$ cat config.mk
export PLATFORM = asap7
export DESIGN_NAME = genius_seq_player
export DESIGN_NICKNAME = d
export VERILOG_FILES = /design/src/rtl/genius_pkg.sv /design/src/rtl/genius_tick_timer.sv /design/src/rtl/genius_seq_player.sv
export SDC_FILE = /design/constraint.sdc
export NUM_CORES = 1
export LEC_CHECK = 0
export ABC_AREA = 1
export BUFFER_PORTS_ARGS = -buffer_cell BUFx4_ASAP7_75t_R
export CAP_MARGIN = 15
export CORE_ASPECT_RATIO = 1.75
export CORE_MARGIN = 0.5
export CORE_UTILIZATION = 54
export CORNER = TC
export DETAILED_ROUTE_END_ITERATION = 12
export PLACE_DENSITY_LB_ADDON = 0.1
export SETUP_SLACK_MARGIN = 50.0
export SLEW_MARGIN = 20
export SYNTH_ARGS = -nofsm -noshare
export SYNTH_HDL_FRONTEND = slang
export SYNTH_SLANG_ARGS = --single-unit
$ cat constraint.sdc
# times in ps, capacitances in fF
create_clock -name clk -period 320 [get_ports clk]
set_clock_uncertainty 20 [all_clocks]
set_input_delay 48 -clock clk [delete_from_list [all_inputs] [get_ports clk]]
set_output_delay 48 -clock clk [all_outputs]
set_load 10 [all_outputs]
$ cat src/rtl/genius_pkg.sv
// Shared types and helpers for the Genius sequence player: FSM state encoding,
// one-hot colour constants and a one-hot test.
package genius_pkg;

    typedef enum logic [2:0] {
        S_IDLE     = 3'd0,
        S_GAP      = 3'd1,
        S_SHOW_ON  = 3'd2,
        S_SHOW_OFF = 3'd3,
        S_WAIT_IN  = 3'd4,
        S_WIN      = 3'd5,
        S_FAIL     = 3'd6
    } state_t;

    localparam logic [3:0] C_GREEN  = 4'b0001;
    localparam logic [3:0] C_RED    = 4'b0010;
    localparam logic [3:0] C_YELLOW = 4'b0100;
    localparam logic [3:0] C_BLUE   = 4'b1000;

    function automatic logic is_onehot(input logic [31:0] v);
        return (v != 32'd0) && ((v & (v - 32'd1)) == 32'd0);
    endfunction

endpackage

$ cat src/rtl/genius_tick_timer.sv
// Loadable down-counter; done is high while the count sits at zero, so a load of
// N-1 on state entry makes the state last exactly N clocks.
module genius_tick_timer #(
    parameter int W = 8
) (
    input  logic         clk,
    input  logic         rst_n,
    input  logic         load,
    input  logic [W-1:0] load_val,
    output logic         done
);

    logic [W-1:0] cnt_r;

    // Count register: load wins, otherwise decrement and park at zero.
    always_ff @(posedge clk or negedge rst_n) begin
        if (!rst_n) begin
            cnt_r <= {W{1'b0}};
        end else if (load) begin
            cnt_r <= load_val;
        end else if (cnt_r != {W{1'b0}}) begin
            cnt_r <= cnt_r - {{(W-1){1'b0}}, 1'b1};
        end else begin
            cnt_r <= cnt_r;
        end
    end

    assign done = (cnt_r == {W{1'b0}});

endmodule

$ cat src/rtl/genius_seq_player.sv
// Genius sequence player: plays the first `level` ROM colours, then checks presses.
// Optional press timeout is enabled by defining GENIUS_TIMEOUT_EN.
module genius_seq_player
    import genius_pkg::*;
#(
    parameter int ADDR_W         = 4,
    parameter int DATA_W         = 4,
    parameter int ON_CYCLES      = 25,
    parameter int GAP_CYCLES     = 10,
    parameter int TIMEOUT_CYCLES = 1000
) (
    input  logic              clk,
    input  logic              rst_n,
    input  logic              start,
    input  logic              btn_valid,
    input  logic [DATA_W-1:0] btn,
    input  logic [DATA_W-1:0] rom_data,
    output logic [ADDR_W-1:0] rom_addr,
    output logic [DATA_W-1:0] led,
    output logic [ADDR_W:0]   level,
    output logic              in_ready,
    output logic              win,
    output logic              fail
);

    localparam int MAX_OG = (ON_CYCLES > GAP_CYCLES) ? ON_CYCLES : GAP_CYCLES;
    localparam int MAX_C  = (MAX_OG > TIMEOUT_CYCLES) ? MAX_OG : TIMEOUT_CYCLES;
    localparam int TW     = $clog2(MAX_C) + 1;
    localparam logic [TW-1:0]   ON_LD     = TW'(ON_CYCLES - 1);
    localparam logic [TW-1:0]   GAP_LD    = TW'(GAP_CYCLES - 1);
    localparam logic [ADDR_W:0] LEVEL_MAX = {1'b1, {ADDR_W{1'b0}}};
    localparam logic [ADDR_W:0] ONE_L     = {{ADDR_W{1'b0}}, 1'b1};
`ifdef GENIUS_TIMEOUT_EN
    localparam logic [TW-1:0]   TO_LD     = TW'(TIMEOUT_CYCLES - 1);
`endif

    state_t              state_r, state_n;
    logic [ADDR_W:0]     level_r, level_n;
    logic [ADDR_W-1:0]   idx_r, idx_n;
    logic [ADDR_W-1:0]   rom_addr_r, rom_addr_n;
    logic [DATA_W-1:0]   led_r, led_n;
    logic                in_ready_r, in_ready_n;
    logic                win_r, win_n;
    logic                fail_r, fail_n;
    logic                tload_s;
    logic [TW-1:0]       tval_s;
    logic                tdone_s;
    logic [ADDR_W:0]     idx_inc_s;
    logic                last_s;
    logic                match_s;

    genius_tick_timer #(.W(TW)) u_timer (
        .clk      (clk),
        .rst_n    (rst_n),
        .load     (tload_s),
        .load_val (tval_s),
        .done     (tdone_s)
    );

    assign idx_inc_s = {1'b0, idx_r} + ONE_L;
    assign last_s    = (idx_inc_s == level_r);
    assign match_s   = is_onehot(32'(btn)) && (btn == rom_data);

    // Next-state, counters and output values for the round sequencer.
    always_comb begin
        state_n    = state_r;
        level_n    = level_r;
        idx_n      = idx_r;
        rom_addr_n = rom_addr_r;
        tload_s    = 1'b0;
        tval_s     = GAP_LD;
        case (state_r)
            S_IDLE, S_WIN, S_FAIL: begin
                if (start) begin
                    state_n    = S_GAP;
                    level_n    = ONE_L;
                    idx_n      = {ADDR_W{1'b0}};
                    rom_addr_n = {ADDR_W{1'b0}};
                    tload_s    = 1'b1;
                    tval_s     = GAP_LD;
                end else begin
                    state_n = state_r;
                end
            end
            S_GAP: begin
                if (tdone_s) begin
                    state_n = S_SHOW_ON;
                    idx_n   = {ADDR_W{1'b0}};
                    tload_s = 1'b1;
                    tval_s  = ON_LD;
                end else begin
                    state_n = state_r;
                end
            end
            S_SHOW_ON: begin
                // Address runs one entry ahead through SHOW_OFF so the next colour
                // is already on rom_data when its registered LED value is captured.
                if (tdone_s) begin
                    state_n    = S_SHOW_OFF;
                    rom_addr_n = last_s ? {ADDR_W{1'b0}} : idx_inc_s[ADDR_W-1:0];
                    tload_s    = 1'b1;
                    tval_s     = GAP_LD;
                end else begin
                    state_n = state_r;
                end
            end
            S_SHOW_OFF: begin
                if (!tdone_s) begin
                    state_n = state_r;
                end else if (!last_s) begin
                    state_n = S_SHOW_ON;
                    idx_n   = idx_inc_s[ADDR_W-1:0];
                    tload_s = 1'b1;
                    tval_s  = ON_LD;
                end else begin
                    state_n = S_WAIT_IN;
                    idx_n   = {ADDR_W{1'b0}};
`ifdef GENIUS_TIMEOUT_EN
                    tload_s = 1'b1;
                    tval_s  = TO_LD;
`endif
                end
            end
            S_WAIT_IN: begin
                if (btn_valid) begin
                    if (!match_s) begin
                        state_n = S_FAIL;
                    end else if (!last_s) begin
                        idx_n      = idx_inc_s[ADDR_W-1:0];
                        rom_addr_n = idx_inc_s[ADDR_W-1:0];
`ifdef GENIUS_TIMEOUT_EN
                        tload_s    = 1'b1;
                        tval_s     = TO_LD;
`endif
                    end else if (level_r == LEVEL_MAX) begin
                        state_n = S_WIN;
                    end else begin
                        state_n    = S_GAP;
                        level_n    = level_r + ONE_L;
                        idx_n      = {ADDR_W{1'b0}};
                        rom_addr_n = {ADDR_W{1'b0}};
                        tload_s    = 1'b1;
                        tval_s     = GAP_LD;
                    end
                end
`ifdef GENIUS_TIMEOUT_EN
                else if (tdone_s) begin
                    state_n = S_FAIL;
                end
`endif
                else begin
                    state_n = state_r;
                end
            end
            default: begin
                state_n = S_IDLE;
            end
        endcase
        led_n      = (state_n == S_SHOW_ON) ? rom_data : {DATA_W{1'b0}};
        in_ready_n = (state_n == S_WAIT_IN);
        win_n      = (state_n == S_WIN);
        fail_n     = (state_n == S_FAIL);
    end

    // State and registered outputs.
    always_ff @(posedge clk or negedge rst_n) begin
        if (!rst_n) begin
            state_r    <= S_IDLE;
            level_r    <= {(ADDR_W+1){1'b0}};
            idx_r      <= {ADDR_W{1'b0}};
            rom_addr_r <= {ADDR_W{1'b0}};
            led_r      <= {DATA_W{1'b0}};
            in_ready_r <= 1'b0;
            win_r      <= 1'b0;
            fail_r     <= 1'b0;
        end else begin
            state_r    <= state_n;
            level_r    <= level_n;
            idx_r      <= idx_n;
            rom_addr_r <= rom_addr_n;
            led_r      <= led_n;
            in_ready_r <= in_ready_n;
            win_r      <= win_n;
            fail_r     <= fail_n;
        end
    end

    assign rom_addr = rom_addr_r;
    assign led      = led_r;
    assign level    = level_r;
    assign in_ready = in_ready_r;
    assign win      = win_r;
    assign fail     = fail_r;

endmodule
# [Yosys cells after proc, flatten, opt, wreduce, memory -nomap -nowiden]
# Cells that the tools add are included.
# Widths: inputs -> output; s select.
[word_totals] word_cells=94 reg_bits=34 input_bits=12
[op_classes] n_mux=42 eq_ne=22 n_addsub=4 bitwise=1 n_reduce_logical=16
[ops] op="$mux 5" count=8
[ops] op="$mux 4" count=9
[ops] op="$and 4x32->32" count=1
[ops] op="$logic_not 32->1" count=1
[ops] op="$mux 3" count=9
[ops] op="$mux 11" count=2
[ops] op="$pmux 5 s2" count=2
[ops] op="$eq 3x3->1 const B" count=6
[ops] op="$ne 2x2->1 const B" count=8
[ops] op="$pmux 4 s4" count=1
[ops] op="$pmux 3 s5" count=1
[ops] op="$pmux 4 s3" count=1
[ops] op="$reduce_and 6->1" count=2
[ops] op="$logic_not 11->1" count=1
[ops] op="$reduce_bool 11->1" count=1
[ops] op="$sub 11x1->11 const B" count=1
[ops] op="$eq 3x2->1 const B" count=3
[ops] op="$mux 1" count=8
[ops] op="$reduce_bool 4->1" count=2
[ops] op="$reduce_and 7->1" count=1
[ops] op="$add 4x1->5 const B" count=1
[ops] op="$add 5x1->5 const B" count=1
[ops] op="$eq 5x5->1" count=1
[ops] op="$eq 5x5->1 const B" count=1
[ops] op="11 further kinds" count=13

# [Logic depth before layout (Yosys ltp)]
# Gate-level depths: netlist (run 1).
[logic_depth] depth_word=10 ltp_mapped=11 ltp_nobuf=11

# [Hierarchy]
# Synthesis (run 1) repeated with hierarchy kept, for this count alone.
[hier_totals] cells_unflattened=298 hier_area_um2=39.191
[modules_own_cells] mod="genius_seq_player" seq_area_each_um2=8.719 area_each_um2=28.460 instances=1 cells_per_inst=224
[modules_own_cells] mod="genius_tick_timer" seq_area_each_um2=4.170 area_each_um2=10.731 instances=1 cells_per_inst=74

# [Worst setup path before layout (run 1)]
# No wires, ideal clock.
[synth_path] path_type="register to register" from="reg level_r[3], in the netlist level[3]" to="reg idx_r[0]" path_buffers=0 t_arrival_ps=325.2 setup_slack_ps=-53.6 setup_ps=28.5 stages_incl_launch_ff=10 path_cell_list="DFFASRHQNx1 -> INVx1 -> NOR3x1 -> NOR2x1 -> NAND3x2 -> INVx5 -> NAND2x2 -> NAND3x2 -> NAND2x1 -> OAI21x1"
[synth_via] elab_chain_len=5 elab_cells_between_ends=10
[synth_lines] item="from (decl)" line="genius_seq_player.sv:38" text="logic [ADDR_W:0] level_r, level_n;"
[synth_lines] item="from (signal assigned)" line="genius_seq_player.sv:169" text="level_r <= {(ADDR_W+1){1'b0}};"
[synth_lines] item="from (signal assigned)" line="genius_seq_player.sv:178" text="level_r <= level_n;"
[synth_lines] item="$eq 5x5->1" line="genius_seq_player.sv:61" text="assign last_s = (idx_inc_s == level_r);"
[synth_lines] item="$mux 4" line="genius_seq_player.sv:128" text="end else if (!last_s) begin"
[synth_lines] item="$mux 4" line="genius_seq_player.sv:126" text="if (!match_s) begin"
[synth_lines] item="$mux 4" line="genius_seq_player.sv:125" text="if (btn_valid) begin"
[synth_lines] item="$pmux 4 s4" line="genius_seq_player.sv:72" text="case (state_r)"
[synth_lines] item="to (signal assigned)" line="genius_seq_player.sv:170" text="idx_r <= {ADDR_W{1'b0}};"
[synth_lines] item="to (signal assigned)" line="genius_seq_player.sv:179" text="idx_r <= idx_n;"
[synth_lines] item="to (decl)" line="genius_seq_player.sv:39" text="logic [ADDR_W-1:0] idx_r, idx_n;"
# Several ways; a longest one is shown, not always the timed one. The select of a mux whose other input is x is not followed.
# A chain may end at the register's enable or synchronous reset.

# [Final worst setup path (run 1)]
[layout_path] from="reg idx_r[0]" to="reg u_timer.cnt_r[3]"
[layout_via] elab_chain_len=7 elab_cells_between_ends=10
[layout_lines] item="$add 4x1->5 *" line="genius_seq_player.sv:60" text="assign idx_inc_s = {1'b0, idx_r} + ONE_L;"
[layout_lines] item="$eq 5x5->1 *" line="genius_seq_player.sv:61"
[layout_lines] item="$mux 1" line="genius_seq_player.sv:128"
[layout_lines] item="$mux 1" line="genius_seq_player.sv:126"
[layout_lines] item="$mux 1" line="genius_seq_player.sv:125"
[layout_lines] item="$pmux 1 s4 *" line="genius_seq_player.sv:72"
[layout_lines] item="$mux 11 / $reduce_bool 2->1 (equally long branches)"
[layout_lines] item="to (signal assigned)" line="genius_tick_timer.sv:18" text="cnt_r <= {W{1'b0}};"
[layout_lines] item="to (signal assigned)" line="genius_tick_timer.sv:20" text="cnt_r <= load_val;"
[layout_lines] item="to (signal assigned)" line="genius_tick_timer.sv:22" text="cnt_r <= cnt_r - {{(W-1){1'b0}}, 1'b1};"
[layout_lines] item="to (decl)" line="genius_tick_timer.sv:13" text="logic [W-1:0] cnt_r;"
# Every way passes the cells marked *; elsewhere a longest branch is shown, timed or not.

==> results_dict.tcl, run 1 <==
set metrics [dict create \
    fin_ws_ps -38.04 \
    final_nets 410 \
    post-synth-top-area-fraction 0.3515 \
    grt_pass1_vias 2602 \
    max_stage_delay_ps 81 \
    slew_headroom 0.7337 \
    clkPwrFrac 0.129 \
    drt_iter0_drc 43 \
    finalWirelength_um 621 \
    drtAntennaViolNets 0 \
    place_hpwl_um 512.2 \
    drive_gt1_frac 0.4005 \
    die_w_um 7.229 \
    clock_path_buffers 2 \
    cts.clk_slew.worst_paths_ps 20 \
    placed_cells 460 \
    setup_viol 34 \
    final_cell_mix "51 x BUFx3, 37 x INVx1, 34 x DFFASRHQNx1, 34 x TIEHIx1, 29 x BUFx4" \
    rr_endpoint "u_timer.cnt_r[3]" \
    numPortBuffers 27 \
    yosysWarnings 1 \
    avgSynthCellArea_um2 0.1348 \
    die_h_um 11.90 \
    hold-worst-slack_ps 3.967 \
    initial_core_util 0.5515 \
    cap_violations 0 \
    seqPwrFrac 0.236 \
    cp_num_buf_inv 2 \
    area_growth_pct 36.38 \
    fin_crit_sh 1.119 \
    reg2reg_from "idx_r[0]" \
    end_kind "flop" \
    crit_required_ps 338 \
    syn_inst 272 \
    gr-usage-all-layers 0.1004 \
    h-tree-depth 2 \
    startpoint "idx_r[0]" \
    path_cells "NOR2x2 > NAND2x2 > XOR2x1 > AOI21x1 > NAND3x2 > NOR2x2 > BUFx3 > NOR2x2 > BUFx3 > OR3x1" \
    row_count 40 \
    cp.depth 10 \
    clock-sinks 34 \
    synthArstFlopShare 1.000 \
    io_pins 28 \
    final_common_cell "BUFx3" \
    dieArea_um2 86.03 \
    gp_congestion 0.5111 \
    crit_end "u_timer.cnt_r[3]" \
    yosysUniqueCellTypes 35 \
    root_buffer "BUFx4" \
    internal_power_mw 0.3296 \
    rsz0062_at_grt "true" \
    grt-ovfl-total 0 \
    max_freq_ghz 2.793 \
    ir_drop_mv 4.326 \
    status "complete, but fails checks" \
    cts_made_buffers 5 \
    vias 2551 \
    num_antenna_cells 0 \
    drt-vias-per-instance 5.348 \
    p_sw_mw 0.2746 \
    hold_viol 0 \
    min_path_type "in -> reg" \
    yosys.area.top_type "DFFASRHQNx1" \
    crit_top_cell "NOR2x2" \
    power_mw 0.6043 \
    ys_ff_latch 34 \
    grt_first_pass_wirelength_um 1060 \
    synthFlopType "DFFASRHQNx1" \
    synth_area_leaders "DFFASRHQNx1 35%, OAI21x1 7.6%, NAND2x1 5.2%" \
    r2r_cells 10 \
    final_cells 477 \
    wl_per_cell_um 1.302 \
    clock_latency_ps 55 \
    power_density_mw_per_mm2 12080 \
    grt_max_degree 35 \
    syn-cell-area_um2 36.67 \
    share_comb_of_total_power 0.635 \
    drt_pass1_iterations 4 \
    leakage_nw 48.01 \
    core_area_um2 66.48 \
    yosysSeqAreaShare 0.3515 \
    drcViolationCount 0 \
    cp_top_family "simple AND/OR/NAND/NOR gates" \
    sw_frac_of_total 0.4544 \
    failed_checks "setup timing" \
    cp-start-kind "flop" \
    critPathMaxFanout 7 \
    cts_tree "built" \
    worstSetupPathType "reg -> reg" \
    finalCriticalPeriod_ps 358.0 \
    cpMaxStageDelayCell "DFFASRHQNx1" \
    regToRegSetupSlack_ps -38 \
    slew_viol_final 0 \
    crit_arrival_ps 376 \
    worst_pin_slew_ps 85.20 \
]
==> sequential cells by signal (all words and copies together), names as in the netlist <==
signal,cells
u_timer.cnt_r,11
idx_r,4
state_r,3
fail,1
in_ready,1
level,5
win,1
led,4
rom_addr,4
==> through the flow <==
step / worst slack [ps] / util / instance area (µm²) / setup TNS (ps)
after floorplan: -31.84 / - / 38.23 / -721.3
after global placement: -36.18 / 0.7182 / 47.75 / -908.1
after detailed placement: -42.64 / 0.7182 / 47.75 / -1072
after CTS: -38.21 / 0.7496 / 49.83 / -1027
after global routing: -50.96 / 0.7522 / 50.01 / -1444
final: -38.04 / 0.7522 / 50.01 / -1013
==> cells in the mapped netlist, drive strengths merged, types with 5 or more instances <==
cell       number
NAND2          30
AND3            8
AND2            9
INV            54
NOR2           28
XOR2           11
OAI21          24
AOI21          13
NAND3           5
OA21            5
OR3            12
AO21           15
DFFASRHQN      34
NOR3            8
==> routing by layer <==
layer,wire length (µm),global-route usage,vias up
M1,-,-,1076
M2,194,0.1750,1372
M3,383,0.2489,81
M4,23,0.01909,22
M5,20,0.03739,0
M6,0,0,0
M7,0,0,-
==> logic make-up after synthesis <==
kind of cell / synth area share
AOI/OAI and AO/OA: 0.1909
xor gates and xnor gates: 0.05765
buffers and inverters: 0.07634
DFF: 0.3515
other: 0.001193
and+or+nand+nor: 0.3225
==> final cells by class <==
class / count / area (µm²)
repair buffers: 88 / 8.821
well taps: 80 / 2.333
flip-flops and latches: 34 / 12.89
fillers: 371 / 16.48
clock buffers: 6 / 0.6853
tie cells: 34 / 1.487
inverters: 54 / 2.741
multi-input cells: 181 / 21.05
==> worst min path at each step <==
stage | from | end | cells after the start | slack (ps)
global route | rom_data[3] | led[3] | 3 | 2
finish | rom_data[3] | led[3] | 3 | 4
floorplan | rst_n | fail | 0 | 7
CTS | rom_data[3] | led[3] | 3 | 3
global placement | rom_addr[1] | rom_addr[1] | 3 | 46
detailed placement | rom_addr[1] | rom_addr[1] | 3 | 46
==> what timing repair did <==
item                                    CTS  global route
hold endpoints to repair                 34             0
gates resized for setup                  12             5
pin swaps                                17             5
hold buffers                              3             0
setup buffers                             8             0
endpoints found under the setup margin   37            37
==> tightest hold or removal path, stage by stage <==
cell    delay (ps)
BUFx4           23
INVx1           10
NOR3x1          12
==> power by group through the flow <==
stage | sequential (mW) | clock, mW | combinational, mW
3_3_place_gp | 0.145 | 0 | 0.375
6_report | 0.142 | 0.0780 | 0.384
3_5_place_dp | 0.146 | 0 | 0.377
5_1_grt | 0.144 | 0.0840 | 0.400
4_1_cts | 0.143 | 0.0794 | 0.384
2_1_floorplan | 0.147 | 0 | 0.276
No activity file was read; power rests on OpenSTA's default activity.
==> run 2: changes to the inputs <==
--- a/config.mk
+++ b/config.mk
@@ -7,11 +7,11 @@
 export LEC_CHECK = 0
 export ABC_AREA = 1
-export BUFFER_PORTS_ARGS = -buffer_cell BUFx4_ASAP7_75t_R
 export CAP_MARGIN = 15
 export CORE_ASPECT_RATIO = 1.75
 export CORE_MARGIN = 0.5
-export CORE_UTILIZATION = 54
+export CORE_UTILIZATION = 57
 export CORNER = TC
 export DETAILED_ROUTE_END_ITERATION = 12
+export DONT_BUFFER_PORTS = 1
 export PLACE_DENSITY_LB_ADDON = 0.1
 export SETUP_SLACK_MARGIN = 50.0
==> constraint.sdc (replaced) <==
# times in ps, capacitances in fF
create_clock -name clk -period 320 [get_ports clk]
set_clock_uncertainty 20 [all_clocks]
set_input_delay 96 -clock clk [delete_from_list [all_inputs] [get_ports clk]]
set_output_delay 96 -clock clk [all_outputs]
set_load 10 [all_outputs]
==> run 2 against run 1 <==
Effect of this change: the flow still finishes with violations (setup timing); maximum frequency up 0.12%; clock power is 8.7% higher; non-clock buffer count shrank 21; worst setup slack improved by 0.43 ps; via count decreased by 2.2%; sequential share of layout area is 0.96 points higher; clock-buffer cell count rose by 2; first-iteration DRC count shrank 42%; flip-flop and latch count unchanged; sequential power is essentially flat; die area fell by 4.7%; highest routed layer unchanged.
==> results_dict.tcl, run 2 (synthesized netlist as in run 1, its figures left out) <==
set metrics [dict create \
    num_antenna_cells 0 \
    ir_drop_mv 3.640 \
    drive_gt1_frac 0.4048 \
    status "complete, but fails checks" \
    setup_viol 33 \
    core_area_um2 63.12 \
    grt_first_pass_wirelength_um 1051 \
    largest-register "u_timer.cnt_r" \
    critPathMaxFanout 7 \
    cts_made_buffers 5 \
    cp_top_family "simple AND/OR/NAND/NOR gates" \
    final_cell_mix "54 x BUFx3, 34 x DFFASRHQNx1, 34 x TIEHIx1, 25 x INVx1, 24 x OAI21x1" \
    rsz0062_at_grt "true" \
    row_count 39 \
    die_w_um 7.063 \
    drcViolationCount 0 \
    final_util 0.7639 \
    fin_crit_sh 1.118 \
    hold_viol 0 \
    leakage_nw 45.49 \
    drt_pass1_iterations 2 \
    finalWirelength_um 621 \
    post-place-ws_ps -38.79 \
    drtAntennaViolNets 0 \
    fillers 342 \
    place_hpwl_um 495.4 \
    dieArea_um2 82.00 \
    numPortBuffers 0 \
    cpMaxStageDelayCell "DFFASRHQNx1" \
    grt-ovfl-total 0 \
    cts_tree "built" \
    power_density_mw_per_mm2 12730 \
    grt_pass1_vias 2558 \
    cp_num_buf_inv 3 \
    clock_latency_ps 53 \
    hold-worst-slack_ps 24.12 \
    largest_reg_flops 11 \
    crit_required_ps 336 \
    h-tree-depth 2 \
    finalCriticalPeriod_ps 357.6 \
    worstSetupPathType "reg -> reg" \
    drt_iter0_drc 25 \
    slew_headroom 0.5288 \
    drt-vias-per-instance 5.469 \
    gp_congestion 0.5328 \
    crit_arrival_ps 374 \
    min_path_type "in -> reg" \
    setup_tns_ps -985.4 \
    path_cells "BUFx3 > INVx2 > NAND2x1 > OAI21x1 > AOI21x1 > NOR2x1 > NAND3x2 > NOR2x2 > AOI21x1 > BUFx3 > AND3x1" \
    cts.clk_slew.worst_paths_ps 32 \
    cap_violations 0 \
    io_pins 28 \
    gr-usage-all-layers 0.1015 \
    final_nets 389 \
    clock_path_buffers 2 \
    max_stage_delay_ps 80 \
    end_kind "flop" \
    die_h_um 11.61 \
    area_growth_pct 31.49 \
    worst_pin_slew_ps 150.8 \
    fin_ws_ps -37.61 \
    slew_viol_final 0 \
    max_freq_ghz 2.796 \
    grt_max_degree 35 \
    cp-start-kind "flop" \
    final_common_cell "BUFx3" \
    vias 2494 \
    clock-sinks 34 \
    wl_per_cell_um 1.362 \
    initial_core_util 0.5810 \
    failed_checks "setup timing" \
    root_buffer "BUFx2" \
]
-- run 2: cell types whose count changed in the layout (fill, tap and decap cells not counted) --
cell and delta:
BUFx4 -29, INVx1 -12, INVx3 +9, BUFx2 +4, BUFx6f +4, BUFx3 +3, BUFx12f -2, INVx2 +2
BUFx10 +1, INVx5 +1, NOR2x1 -1, NOR2x2 +1
-- run 2: worst register-to-register path, stage delays in order (launching register included) --
cell         delay [ps]
DFFASRHQNx1          80
BUFx3                28
INVx2                 8
NAND2x1              11
OAI21x1              15
AOI21x1              16
NOR2x1               21
NAND3x2              39
NOR2x2               24
AOI21x1              27
BUFx3                28
AND3x1               24
-- run 2: area by class of cell --
type,count,area (µm²),share of cell area
tap,78,2.274,0.04717
multi-input combinational,181,21.11,0.4379
tie,34,1.487,0.03084
sequential,34,12.89,0.2673
timing repair buffer,67,6.546,0.1358
clock buffer,8,0.8165,0.01693
inverter,54,3.091,0.06411
-- run 2: repair_timing --
action / 4_1_cts / 5_1_grt
setup endpoints to repair: 50 / 49
setup buffers: 5 / 3
gates resized for setup: 28 / 11
hold endpoints to repair: 34 / 0
pin swaps: 19 / 8
hold buffers: 1 / 0
-- run 2: per-layer routing --
metal  track usage  vias up  wire length, µm
M1               -     1037                -
M5         0.03070        0               14
M4         0.02515       22               29
M2          0.1799     1359              192
M6               0        0                0
M7               0        -                0
M3          0.2508       76              384
-- run 2: power by group --
| part | internal [mW] | leakage, nW | total, mW | switching [mW] |
|---|---|---|---|---|
| Sequential | 0.122 | 5.16 | 0.144 | 0.0217 |
| Combinational | 0.172 | 39.4 | 0.385 | 0.213 |
| Clock | 0.0423 | 0.955 | 0.0848 | 0.0425 |
| Total | 0.336 | 45.5 | 0.614 | 0.278 |
-- run 2: worst paths after layout --
path | startpoint | endpoint | slack (ps) | depth (start not counted)
min in group asynchronous | rst_n | u_timer.cnt_r[3] | 46 | 1
min | rom_data[3] | led[3] | 24 | 2
max | idx_r[0] | u_timer.cnt_r[7] | -38 | 11
min reg2reg | u_timer.cnt_r[10] | u_timer.cnt_r[1] | 56 | 2
max reg2reg | idx_r[0] | u_timer.cnt_r[7] | -38 | 11
max in group asynchronous | rst_n | level[4] | 202 | 1
-- run 2: per-stage QoR --
step	total power [mW]	std cells	cell area [µm²]
floorplan	0.4242	305	38.30
global placement	0.5143	439	45.77
detailed placement	0.5166	439	45.77
CTS	0.6133	453	47.71
global route	0.6372	456	48.22
finish	0.6140	456	48.22
==> run 3: changes to the inputs <==
Settings changed: CORE_UTILIZATION 57 to 45.
==> run 3 against run 2 <==
Effect of this change: sequential share of layout area shrank 0.22 points; core utilization down 16 points; power grew 2.9%; clock power up 16%; the flow still finishes with violations (setup timing); combinational power rose by 1%; worst setup slack gained 5.7 ps; highest routed layer unchanged; global-route usage is 1.4 points lower; critical endpoint is now u_timer.cnt_r[3]; cell area increased by 0.85%.
==> results_dict.tcl, run 3 (synthesized netlist as in run 1, its figures left out) <==
set metrics [dict create \
    m2Wirelength_um 192 \
    final_nets 388 \
    cts_tree "built" \
    grt_max_degree 35 \
    row_count 44 \
    core_area_um2 80.19 \
    gp_congestion 0.5470 \
    setup_viol 34 \
    failed_checks "setup timing" \
    ir_drop_mv 2.838 \
    largest-register "u_timer.cnt_r" \
    drt_iter0_drc 15 \
    root_buffer "BUFx4" \
    grt_pass1_vias 2552 \
    final_cell_mix "54 x BUFx3, 34 x DFFASRHQNx1, 34 x TIEHIx1, 24 x OAI21x1, 23 x INVx1" \
    seq_area_um2 12.89 \
    finalWirelength_um 622 \
    rsz0062_at_grt "true" \
    die_w_um 7.823 \
    worst_pin_slew_ps 151.2 \
    largest_reg_flops 11 \
    min_path_type "in -> reg" \
    cpMaxStageDelayCell "DFFASRHQNx1" \
    wl_per_cell_um 1.338 \
    clock_latency_ps 56 \
    route.m4.wl_um 34 \
    fin_ws_ps -31.87 \
    vias 2498 \
    cp-start-kind "flop" \
    multi_input_area_um2 21.11 \
    cp_top_family "simple AND/OR/NAND/NOR gates" \
    initial_core_util 0.4573 \
    cp_num_buf_inv 4 \
    drcViolationCount 0 \
    dieArea_um2 101.2 \
    crit_required_ps 340 \
    cts_made_buffers 5 \
    gr-usage-all-layers 0.08756 \
    h-tree-depth 2 \
    clock_path_buffers 2 \
    finalCriticalPeriod_ps 351.9 \
    drt_pass1_iterations 4 \
    drive_gt1_frac 0.4085 \
    grt_first_pass_wirelength_um 1087 \
    hold_viol 0 \
    final_common_cell "BUFx3" \
    place_hpwl_um 512.6 \
    io_pins 28 \
    dr_wl_m3_um 375 \
    slew_viol_final 0 \
    cts.clk_slew.worst_paths_ps 22 \
    leakage_nw 45.65 \
    fin_crit_sh 1.100 \
    clock-sinks 34 \
    max_stage_delay_ps 74 \
    max_freq_ghz 2.842 \
    end_kind "flop" \
    grt-ovfl-total 0 \
    status "complete, but fails checks" \
    path_cells "BUFx3 > INVx2 > NAND2x1 > OAI21x1 > AOI21x1 > NOR2x1 > NAND3x2 > NOR2x2 > BUFx6f > NOR2x2 > BUFx3 > OR3x1" \
    critPathMaxFanout 7 \
    numPortBuffers 0 \
    slew_headroom 0.5277 \
    drt-vias-per-instance 5.372 \
    power_density_mw_per_mm2 13000 \
    fillers 471 \
    worstSetupPathType "reg -> reg" \
    die_h_um 12.94 \
    drtAntennaViolNets 0 \
    crit_arrival_ps 372 \
    hold-worst-slack_ps 18.57 \
    cap_violations 0 \
    area_growth_pct 32.60 \
    setup_tns_ps -875.4 \
    num_antenna_cells 0 \
    power_mw 0.6319 \
    final_util 0.6064 \
]
## run 3: report_power, final
part           total (mW)  switching (mW)  internal (mW)
Combinational       0.390           0.215          0.174
Clock              0.0985          0.0454         0.0531
Sequential          0.144          0.0214          0.122
## run 3: final timing paths
path | startpoint | slack (ps) | endpoint | cells past startpoint
max in group asynchronous | rst_n | 204 | level[0] | 1
max | idx_r[0] | -32 | u_timer.cnt_r[3] | 12
max reg2reg | idx_r[0] | -32 | u_timer.cnt_r[3] | 12
min in group asynchronous | rst_n | 41 | u_timer.cnt_r[0] | 1
min reg2reg | u_timer.cnt_r[10] | 60 | u_timer.cnt_r[1] | 2
min | rom_data[2] | 19 | led[2] | 2
## run 3: what timing repair did
item / in CTS / in global routing
setup buffers: 2 / 6
endpoints found under the setup margin: 50 / 50
pin swaps: 14 / 14
cloned: 0 / 0
endpoints found under the hold margin: 34 / 0
gates resized for setup: 27 / 18
hold buffers: 1 / 0
## run 3: stage by stage
step	instance area, µm²	cells	setup WS [ps]
after floorplan	38.30	305	-32.25
after global placement	45.91	448	-36.88
after detailed placement	45.91	448	-42.61
after CTS	47.65	459	-39.66
after global routing	48.62	465	-45.52
final	48.62	465	-31.87
## run 3: metal layers
metal / track usage / vias up / share of wire
M4: 0.02208 / 21 / 0.055
M5: 0.03199 / 0 / 0.031
M6: 0 / 0 / 0
M1: - / 1034 / -
M2: 0.1550 / 1358 / 0.31
M3: 0.2093 / 85 / 0.60
M7: 0 / - / 0
## run 3: layout make-up
class	instances	area share
Sequential cell	34	0.2651
Timing Repair Buffer	66	0.1316
Clock inverter	1	0.001799
Multi-Input combinational cell	181	0.4342
Tap cell	88	0.05277
Tie cell	34	0.03058
Inverter	54	0.06567
Clock buffer	7	0.01829
